===== src/rtl/uart_pkg.sv =====
// Shared 8N1 serial-link definitions used by both the byte receiver and transmitter.
package uart_pkg;

  localparam int unsigned DEFAULT_CLKS_PER_BIT = 10417;  // 9600 baud from 100 MHz
  localparam int unsigned DATA_BITS            = 8;
  localparam int unsigned STOP_BITS            = 1;

  typedef enum logic [1:0] {
    IDLE  = 2'b00,
    START = 2'b01,
    DATA  = 2'b11,
    STOP  = 2'b10
  } uart_state_e;

endpackage


===== src/rtl/sync_2ff.sv =====
// Generic two-flop synchronizer for a single asynchronous bit, with selectable reset value.
module sync_2ff #(
  parameter logic RESET_VAL = 1'b0
) (
  input  logic clk,
  input  logic rst_n,
  input  logic d,
  output logic q
);

  logic s1;

  always_ff @(posedge clk or negedge rst_n) begin
    if (!rst_n) begin
      s1 <= RESET_VAL;
      q  <= RESET_VAL;
    end else begin
      s1 <= d;
      q  <= s1;
    end
  end

endmodule


===== src/rtl/uart_rx_byte.sv =====
// 8N1 byte receiver: centre-samples each bit of RXD and emits a data or framing-error strobe per frame.
module uart_rx_byte
  import uart_pkg::*;
#(
  parameter int unsigned CLKS_PER_BIT = DEFAULT_CLKS_PER_BIT
) (
  input  logic       clk,
  input  logic       rst_n,
  input  logic       rxd,
  output logic [7:0] data_out,
  output logic       data_valid,
  output logic       frame_err,
  output logic       busy
);

  localparam int unsigned HALF_BIT = CLKS_PER_BIT / 2;
  localparam int unsigned CNT_W    = $clog2(CLKS_PER_BIT);

  localparam logic [CNT_W-1:0] HALF_LAST = CNT_W'(HALF_BIT - 1);
  localparam logic [CNT_W-1:0] BIT_LAST  = CNT_W'(CLKS_PER_BIT - 1);
  localparam logic [2:0]       IDX_LAST  = 3'(DATA_BITS - 1);

  uart_state_e      state;
  logic [CNT_W-1:0] cnt;
  logic [2:0]       bit_idx;
  logic [7:0]       shreg;
  logic             s2;
  logic             prev;
  logic             start_edge;

  sync_2ff #(
    .RESET_VAL(1'b1)
  ) u_sync (
    .clk  (clk),
    .rst_n(rst_n),
    .d    (rxd),
    .q    (s2)
  );

  // History flop resets high so a low line at reset release is not taken as a start edge.
  always_ff @(posedge clk or negedge rst_n) begin
    if (!rst_n) prev <= 1'b1;
    else        prev <= s2;
  end

  assign start_edge = prev & ~s2;

  always_ff @(posedge clk or negedge rst_n) begin
    if (!rst_n) begin
      state      <= IDLE;
      cnt        <= '0;
      bit_idx    <= '0;
      shreg      <= '0;
      data_out   <= '0;
      data_valid <= 1'b0;
      frame_err  <= 1'b0;
      busy       <= 1'b0;
    end else begin
      data_valid <= 1'b0;
      frame_err  <= 1'b0;
      unique case (state)
        IDLE: begin
          if (start_edge) begin
            state <= START;
            cnt   <= '0;
            busy  <= 1'b1;
          end
        end
        START: begin
          if (cnt == HALF_LAST) begin
            cnt     <= '0;
            bit_idx <= '0;
            if (s2) begin
              state <= IDLE;
              busy  <= 1'b0;
            end else begin
              state <= DATA;
            end
          end else begin
            cnt <= cnt + CNT_W'(1);
          end
        end
        DATA: begin
          if (cnt == BIT_LAST) begin
            shreg   <= {s2, shreg[7:1]};
            cnt     <= '0;
            bit_idx <= bit_idx + 3'(1);
            if (bit_idx == IDX_LAST) state <= STOP;
          end else begin
            cnt <= cnt + CNT_W'(1);
          end
        end
        STOP: begin
          // Leave at mid-stop-bit so a back-to-back start bit is still caught.
          if (cnt == BIT_LAST) begin
            cnt   <= '0;
            state <= IDLE;
            busy  <= 1'b0;
            if (s2) begin
              data_out   <= shreg;
              data_valid <= 1'b1;
            end else begin
              frame_err  <= 1'b1;
            end
          end else begin
            cnt <= cnt + CNT_W'(1);
          end
        end
        default: begin
          state <= IDLE;
          busy  <= 1'b0;
        end
      endcase
    end
  end

endmodule


===== config.mk =====
export PLATFORM = asap7
export DESIGN_NAME = uart_rx_byte
export DESIGN_NICKNAME = d
export VERILOG_FILES = /design/src/rtl/uart_pkg.sv /design/src/rtl/sync_2ff.sv /design/src/rtl/uart_rx_byte.sv
export SDC_FILE = /design/constraint.sdc
export NUM_CORES = 1
export LEC_CHECK = 0
export ABC_CLOCK_PERIOD_IN_PS = 1201
export BUFFER_PORTS_ARGS = -buffer_cell BUFx4_ASAP7_75t_R
export CAP_MARGIN = 20
export CORE_ASPECT_RATIO = 0.5
export CORE_MARGIN = 1
export CORE_UTILIZATION = 30
export CORNER = WC
export CTS_CLUSTER_SIZE = 28
export DETAILED_ROUTE_END_ITERATION = 12
export GPL_TIMING_DRIVEN = 0
export PLACE_DENSITY = 0.47
export SETUP_SLACK_MARGIN = 2.0
export SLEW_MARGIN = 40
export SYNTH_ARGS = -nofsm -noshare
export SYNTH_HDL_FRONTEND = slang
export SYNTH_SLANG_ARGS = --single-unit

===== constraint.sdc =====
# times in ps, capacitances in fF
create_clock -name clk -period 1201 [get_ports clk]
set_input_delay 60.05 -clock clk [delete_from_list [all_inputs] [get_ports clk]]
set_output_delay 60.05 -clock clk [all_outputs]
set_load 1 [all_outputs]

==> metrics.txt, run 1 <==
wire per inst=1.66 um; first-pass GRT wire length=904 um; CP delay by family, top=simple AND/OR/NAND/NOR gates; Reg power frac=38.6%; NetSw=0.0300 mW; most frequent CP cell=BUFx6f; synthesis warning total=1; max-slew violation count=0; leakage=419 nW; Bufs on Longest Clock Path=2; fraction of layout cells with a size suffix above 1=31.9%; Placed Area=36.4 um2; Logic pwr share=36.8%; switching part of the total=37.5%; end-of-flow core utilization=36.6%; Clock power frac=24.6%; Tot Pwr=0.0802 mW; Reg-to-Reg End=cnt[8]; starting density of the core=31.2%; maximum vdd drop=0.000641 V; GRT Total Usage=4.55%; Slowest Stage Delay on Critical Path=128 ps; M3 WL post-DR=258 um; status=completed; clk sink count=41; I/O pins=14; crit path capture type=flop; Core ar.=102 um2; slowest CP cell=DFFASRHQNx1; cts bufs inserted=5; final setup fails=0; largest net degree at the start of global routing=42; register bit count reported by yosys=41; Clk pin slew, worst setup/hold paths=37 ps; worst path cell trace=OR3x2, OR4x1, OR3x1, BUFx6f, OAI21x1, OA211x2, BUFx6f; DIE WIDTH=16.6 um; f_max=2.01 GHz; r2r startpoint=cnt[0]; DR WL M4=32 um; FF-to-FF setup slack=704 ps; asr flop ratio synth=100%; I/O Buffers=13; H-tree lvl count=2; Fin Hold WS=0.846 ps; drt initial violations=47; # hold bufs at CTS=1; post-route setup TNS=0 ps; R2R depth=7; Period Utilization, post-route=41.4%; dpl hpwl=378 um; DP Cell Count=316; Skew-Pair Late Insertion Delay=83 ps; WP data arrival=554 ps; non-filler cells, final=325; Crit Path Class=flop to flop; Crit Path Max Fanout=10; Slew HR=51.5%; Internal=0.0497 mW; clk_skew=5.14 ps; syn_area_per_cell=0.151 um2; Critical path buffers and inverters=2; # Max-Cap Violations=0; Detailed Route WL=538 um; RePlAce Congestion=0.558; Final nets=275; antenna-violating nets left=0; Final Worst Setup Slack=704 ps; Vias/cell=6.26; sequential share of the synthesized area=48.9%; Distinct cells, synth=32; Final Instance Area=37.3 um2; Power per Cell Area=2150 nW/um2; floorplan row count=26; WP data required=1257 ps; vias=2035; startpoint types=flop; Synth Flop Type=DFFASRHQNx1; Root Driver=BUFx4; DRT Pass-1 Iters=4; Setup Buffers After CTS=0; unrepaired setup endpoints after global routing=no; mapped cell area=31.8 um2; wl on M2=233 um; final hold violation count=0; ANT cells=0; CTS tree=built; Final min period=497 ps; Die Area=154 um2; Synth Instances=211; Area growth, synth to finish=17.3%; die height=9.28 um; worst hold path type=primary input to asynchronous set/reset pin; pre-CTS setup slack=711 ps; drt drc=0; most frequent cells in the layout=41 x DFFASRHQNx1, 41 x TIEHIx1, 25 x INVx1, 18 x BUFx4; CTS resizes=0; worst slew pin tran=155 ps; vias in the first global route=1944; overflow left after global routing=0
-- cell usage after synthesis (2+ instances only) --
library cell,number,share of area (%)
AOI21x1,9,3.3
OR3x1,6,1.7
BUFx6f,4,1.8
NAND3x1,2,1.0
OAI21x1,11,4.0
AND5x1,2,0.73
OA211x2,5,1.8
INVx1,25,3.4
DFFASRHQNx1,41,49
AND3x1,10,2.8
NOR2x1,5,1.4
AND2x2,16,4.4
NAND2x1,16,4.4
OR2x2,3,0.83
BUFx2,4,0.92
OA31x2,2,1.4
BUFx3,6,1.7
OR4x1,7,2.2
AO21x1,2,0.55
XNOR2x2,3,1.5
OR3x2,3,0.96
OA21x2,13,4.2
AND3x2,2,0.64
AND4x1,6,1.9
-- routing by layer --
layer	GRT usage (%)	share of wire, %
M2	10.2	43
M3	9.03	48
M4	1.53	5.9
M5	1.44	2.4
M6	0	0
M7	0	0
-- worst max path at each step --
stage,from,end,slack (ps),cells past startpoint
global placement,cnt[0],cnt[8],712,7
CTS,cnt[0],cnt[8],705,7
detailed placement,cnt[0],cnt[8],711,7
global route,cnt[0],cnt[8],695,7
finish,cnt[0],cnt[8],704,7
floorplan,cnt[0],cnt[8],732,7
-- worst register-to-register path, stage by stage (launching register included) --
cell and delay, ps:
DFFASRHQNx1 128, OR3x2 81, OR4x1 73, OR3x1 61
BUFx6f 41, OAI21x1 18, OA211x2 47, BUFx6f 24
-- cells by family (layout without fill, tap and decap cells) --
logic type,count (synthesis),in the layout,share of synthesized area (%)
buf+inv,39,61,7.84
xor+xnor,4,4,2.02
other cells,1,41,0.138
simple gates,80,80,23.8
compound gates,46,46,17.3
flops,41,41,48.9
-- flip-flops by register name, summed over array words and instances, names as in the netlist --
register,flops
state,2
u_sync.q,1
data_valid,1
frame_err,1
bit_idx,3
prev,1
shreg,8
u_sync.s1,1
busy,1
cnt,14
data_out,8
-- power by group through the flow --
stage	clock, mW	sequential (mW)	combinational [mW]
after floorplan	0	0.0310	0.0254
after global placement	0	0.0315	0.0293
after detailed placement	0	0.0316	0.0295
after CTS	0.0204	0.0310	0.0297
after global routing	0.0214	0.0313	0.0311
final	0.0197	0.0310	0.0295
-- layout make-up --
| class | instances | area, um2 |
|---|---|---|
| fill | 499 | 64.7 |
| sequential | 41 | 15.5 |
| multi-input combinational | 130 | 13.7 |
| tie | 41 | 1.79 |
| tap | 52 | 1.52 |
| timing repair buffer | 14 | 1.40 |
| buffer | 14 | 1.40 |
| inverter | 25 | 1.09 |
| clock buffer | 6 | 0.685 |
| clock inverter | 2 | 0.160 |
No activity file was read; power rests on OpenSTA's default activity.
==> run 2: changes to the inputs <==
--- a/config.mk
+++ b/config.mk
@@ -5,7 +5,7 @@
 export SDC_FILE = /design/constraint.sdc
 export NUM_CORES = 1
 export LEC_CHECK = 0
-export ABC_CLOCK_PERIOD_IN_PS = 1201
+export ABC_CLOCK_PERIOD_IN_PS = 480
 export BUFFER_PORTS_ARGS = -buffer_cell BUFx4_ASAP7_75t_R
 export CAP_MARGIN = 20
 export CORE_ASPECT_RATIO = 0.5
==> constraint.sdc (replaced) <==
# times in ps, capacitances in fF
create_clock -name clk -period 480 [get_ports clk]
set_input_delay 24 -clock clk [delete_from_list [all_inputs] [get_ports clk]]
set_output_delay 24 -clock clk [all_outputs]
set_load 1 [all_outputs]
==> run 2 against run 1 <==
  * Hold slack improved by 25 ps
  * Via count rose by 2.1%
  * Highest routed layer unchanged
  * Combinational power rose to 2.9 times the previous value
  * Die area did not move
  * First-iteration DRC count rose by 17%
  * Wire length rose by 3.2%
  * Critical path depth did not move
  * Global-route usage rose by 0.12 points
  * Sequential power rose by 150%
==> metrics.txt, run 2 (synthesized netlist as in run 1, its figures left out) <==
Area growth, synth to finish=20.8%; pre-CTS setup slack=-10.1 ps; crit path capture type=flop; Final Instance Area=38.4 um2; Slew HR=57.2%; Bufs on Longest Clock Path=2; Reg power frac=36.3%; clk_skew=5.30 ps; final hold violation count=0; leakage=433 nW; dpl hpwl=378 um; drt initial violations=55; multi-input gate area in the final layout=13.7 um2; CTS tree=built; Clk pin slew, worst setup/hold paths=39 ps; switching part of the total=37.2%; status=completed; H-tree lvl count=2; f_max=2.15 GHz; clk sink count=41; DRT Pass-1 Iters=4; ANT cells=0; maximum vdd drop=0.00168 V; Placed Area=36.4 um2; I/O pins=14; end-of-flow core utilization=37.6%; Final min period=465 ps; Reg-to-Reg End=cnt[8]; RePlAce Congestion=0.558; die height=9.28 um; Clock power frac=23.2%; GRT Total Usage=4.67%; wire per inst=1.64 um; final setup fails=0; cts bufs inserted=5; Detailed Route WL=555 um; worst slew pin tran=137 ps; max-slew violation count=0; Final Worst Setup Slack=14.9 ps; first-pass GRT wire length=927 um; Seq. cell area=15.5 um2; overflow left after global routing=0; starting density of the core=31.2%; floorplan row count=26; Tot Pwr=0.212 mW; largest net degree at the start of global routing=39; Vias/cell=6.13; Core ar.=102 um2; Largest register FFs=14; WP data required=537 ps; Skew-Pair Late Insertion Delay=83 ps; vias=2078; Logic pwr share=40.5%; Root Driver=BUFx4; startpoint types=flop; Crit Path Class=flop to flop; Die Area=154 um2; WP data arrival=522 ps; antenna-violating nets left=0; NetSw=0.0788 mW; Setup crit end=cnt[8]; Final nets=289; # Max-Cap Violations=0; DIE WIDTH=16.6 um; fraction of layout cells with a size suffix above 1=35.2%; r2r startpoint=cnt[0]; largest reg by FF count=cnt; unrepaired setup endpoints after global routing=no; drt drc=0; Regs by FF count=cnt x14, data_out x8, shreg x8; R2R depth=7; Crit Path Max Fanout=10; worst hold path type=primary input to asynchronous set/reset pin; FF-to-FF setup slack=15 ps; Critical path origin=cnt[0]; Internal=0.133 mW; most frequent cells in the layout=41 x DFFASRHQNx1, 41 x TIEHIx1, 25 x INVx1, 18 x BUFx2, 18 x BUFx4; Power per Cell Area=5520 nW/um2; vias in the first global route=2009; Fillers=512; Fin Hold WS=26.2 ps; I/O Buffers=13; Period Utilization, post-route=96.9%
[run 2: worst min path at each step]
stage	from	to	slack (ps)	depth (start not counted)
after floorplan	rst_n	prev	-19	0
after global placement	rxd	u_sync.s1	42	1
after detailed placement	rxd	u_sync.s1	43	1
after CTS	rxd	u_sync.s1	0.1	3
after global routing	rxd	u_sync.s1	25	4
final	rst_n	prev	26	5
[run 2: power by group through the flow]
stage / logic (mW) / registers (mW) / clock network (mW)
global placement: 0.0729 / 0.0788 / 0
global route: 0.0899 / 0.0775 / 0.0534
CTS: 0.0844 / 0.0767 / 0.0510
floorplan: 0.0631 / 0.0773 / 0
detailed placement: 0.0733 / 0.0790 / 0
finish: 0.0858 / 0.0769 / 0.0492
[run 2: metal layers]
metal  routed length, um  track usage, %  up-vias
M7                     0               0        -
M6                     0               0        0
M5                    13            1.44        0
M4                    28            1.53       14
M3                   266            9.39       64
M2                   247            10.4     1182
M1                     -               -      818
[run 2: final cells by class]
| type | count | share of cell area, % |
|---|---|---|
| sequential | 41 | 40.5 |
| multi-input combinational | 130 | 35.7 |
| timing repair buffer | 29 | 6.72 |
| tie | 41 | 4.67 |
| tap | 52 | 3.95 |
| buffer | 13 | 3.42 |
| inverter | 25 | 2.85 |
| clock buffer | 6 | 1.79 |
| clock inverter | 2 | 0.418 |
[run 2: worst max-delay path, cell delays in order, from the launching register on]
cell and delay, ps:
DFFASRHQNx1 113, OR3x2 67, OR4x1 70, OR3x1 60
BUFx6f 40, OAI21x1 18, OA211x2 46, BUFx6f 24
[run 2: stage by stage]
step	instances	setup TNS, ps
2_1_floorplan	251	0
3_3_place_gp	316	-21.4
3_5_place_dp	316	-27.7
4_1_cts	337	0
5_1_grt	339	0
6_report	339	0
[run 2: what timing repair did]
action | CTS | global route
endpoints found under the setup margin | 3 | 11
hold endpoints to repair | 42 | 1
hold buffers | 7 | 1
cloned | 0 | 0
pin swaps | 0 | 1
setup buffers | 6 | 2
==> run 3: changes to the inputs <==
--- a/config.mk
+++ b/config.mk
@@ -7,7 +7,9 @@
 export LEC_CHECK = 0
 export ABC_CLOCK_PERIOD_IN_PS = 480
 export BUFFER_PORTS_ARGS = -buffer_cell BUFx4_ASAP7_75t_R
-export CAP_MARGIN = 20
+export CAP_MARGIN = 40
+export CELL_PAD_IN_SITES_DETAIL_PLACEMENT = 0
+export CELL_PAD_IN_SITES_GLOBAL_PLACEMENT = 2
 export CORE_ASPECT_RATIO = 0.5
 export CORE_MARGIN = 1
 export CORE_UTILIZATION = 30
@@ -15,7 +17,8 @@
 export CTS_CLUSTER_SIZE = 28
 export DETAILED_ROUTE_END_ITERATION = 12
 export GPL_TIMING_DRIVEN = 0
-export PLACE_DENSITY = 0.47
+export PLACE_DENSITY = 0.61
+export RECOVER_POWER = 100
 export SETUP_SLACK_MARGIN = 2.0
 export SLEW_MARGIN = 40
 export SYNTH_ARGS = -nofsm -noshare
==> run 3 against run 2 <==
  * Count of clock-buffer cells in the layout unchanged
  * Final cell count down 0.88%
  * Worst setup slack worse by 8.0 ps
  * Maximum frequency down 1.7%
  * Largest power group unchanged
  * Global-route usage up 0.13 points
  * Via count down 1.2%
  * Clock skew down 0.67 ps
  * Combinational power about the same
==> metrics.txt, run 3 (synthesized netlist as in run 1, its figures left out) <==
status=completed; Period Utilization, post-route=98.6%; Slowest Stage Delay on Critical Path=108 ps; starting density of the core=31.2%; clk_skew=4.63 ps; crit path capture type=flop; most frequent CP cell=BUFx6f; first-pass GRT wire length=943 um; Clk pin slew, worst setup/hold paths=35 ps; final setup fails=0; Final Instance Area=38.1 um2; final hold violation count=0; CP delay by family, top=simple AND/OR/NAND/NOR gates; Final nets=287; Regs by FF count=cnt x14, data_out x8, shreg x8; RePlAce Congestion=0.527; overflow left after global routing=0; vias in the first global route=1983; drt drc=0; Tot Pwr=0.209 mW; H-tree lvl count=2; ANT cells=0; leakage=426 nW; # Max-Cap Violations=0; dpl hpwl=391 um; global routing usage on M2=11.3%; Critical path buffers and inverters=2; DIE WIDTH=16.6 um; Detailed Route WL=567 um; end-of-flow core utilization=37.3%; Area growth, synth to finish=19.8%; Skew-Pair Late Insertion Delay=81 ps; GRT Total Usage=4.80%; die height=9.28 um; busiest metal layer after global routing=M2; clk sink count=41; Slew HR=13.1%; worst slew pin tran=278 ps; drt initial violations=38; slowest CP cell=DFFASRHQNx1; maximum vdd drop=0.00125 V; cts bufs inserted=5; largest reg by FF count=cnt; Placed Area=36.4 um2; multi-input gate area in the final layout=13.7 um2; Crit Path Max Fanout=10; Power per Cell Area=5500 nW/um2; floorplan row count=26; Final min period=473 ps; antenna-violating nets left=0; Core ar.=102 um2; DRT Pass-1 Iters=3; worst hold path type=primary input to flop; wire per inst=1.69 um; Crit Path Class=flop to flop; max-slew violation count=0; fraction of layout cells with a size suffix above 1=34.2%; Fillers=547; most frequent cells in the layout=41 x DFFASRHQNx1, 41 x TIEHIx1, 25 x INVx1, 18 x BUFx4, 17 x BUFx2; WP data arrival=528 ps; M3 GRT Util=9.01%; Largest register FFs=14; f_max=2.11 GHz; WP data required=535 ps; worst path cell trace=OR3x2, OR4x1, OR3x1, BUFx6f, OAI21x1, OA211x2, BUFx6f; largest net degree at the start of global routing=39; vias=2053; unrepaired setup endpoints after global routing=no; Bufs on Longest Clock Path=2; Vias/cell=6.11; Root Driver=BUFx4; I/O pins=14; Seq. cell area=15.5 um2; Die Area=154 um2; M4 Use GR=1.99%; I/O Buffers=13; startpoint types=flop; CTS tree=built
==> run 3: per-stage QoR <==
step	cells	worst slack (ps)	hold WS [ps]	setup TNS, ps
2_1_floorplan	251	11.0	-18.8	0
5_1_grt	336	1.89	0.420	0
6_report	336	6.91	4.07	0
4_1_cts	333	4.59	1.65	0
3_3_place_gp	316	-10.7	42.5	-27.6
3_5_place_dp	316	-9.43	42.6	-26.9
==> run 3: worst register-to-register path, stage by stage (launching register included) <==
cell and delay [ps]:
DFFASRHQNx1 108, OR3x2 78, OR4x1 73, OR3x1 60
BUFx6f 40, OAI21x1 21, OA211x2 44, BUFx6f 24
==> run 3: layout make-up <==
class,count,area share (%)
Clock buffer,6,1.80
Timing Repair Buffer,27,6.24
Inverter,25,2.87
Clock inverter,1,0.230
Multi-Input combinational cell,130,35.9
Tap cell,52,3.98
Buffer,13,3.41
Sequential cell,41,40.8
Tie cell,41,4.71
==> run 3: path summary, 6_finish.rpt <==
check                           startpoint        end  slack, ps  depth (start not counted)
worst max-delay path                cnt[0]    cnt[11]          7                          7
worst min-delay path                   rxd  u_sync.s1          4                          3
worst max register to register      cnt[0]    cnt[11]          7                          7
min in group asynchronous            rst_n       prev         30                          5
max in group asynchronous            rst_n     cnt[0]        319                          5
worst min register to register   u_sync.s1   u_sync.q         69                          1
==> run 3: per-layer routing <==
layer  share of wire [%]  routed length, um
M4                   5.5                 31
M3                    45                256
M6                     0                  0
M7                     0                  0
M5                   1.6                  9
M2                    48                271
==> run 3: power breakdown <==
part           leakage (nW)  switching [mW]  internal [mW]
Sequential             81.7         0.00865         0.0673
Combinational           331          0.0424         0.0434
Clock                  13.0          0.0262         0.0211
==> run 3: timing repair <==
| item | in CTS | in global routing |
|---|---|---|
| endpoints found under the setup margin | 3 | 4 |
| gates cloned | 0 | 0 |
| hold buffers | 7 | 0 |
| setup buffers | 3 | 4 |
| hold endpoints to repair | 42 | 0 |
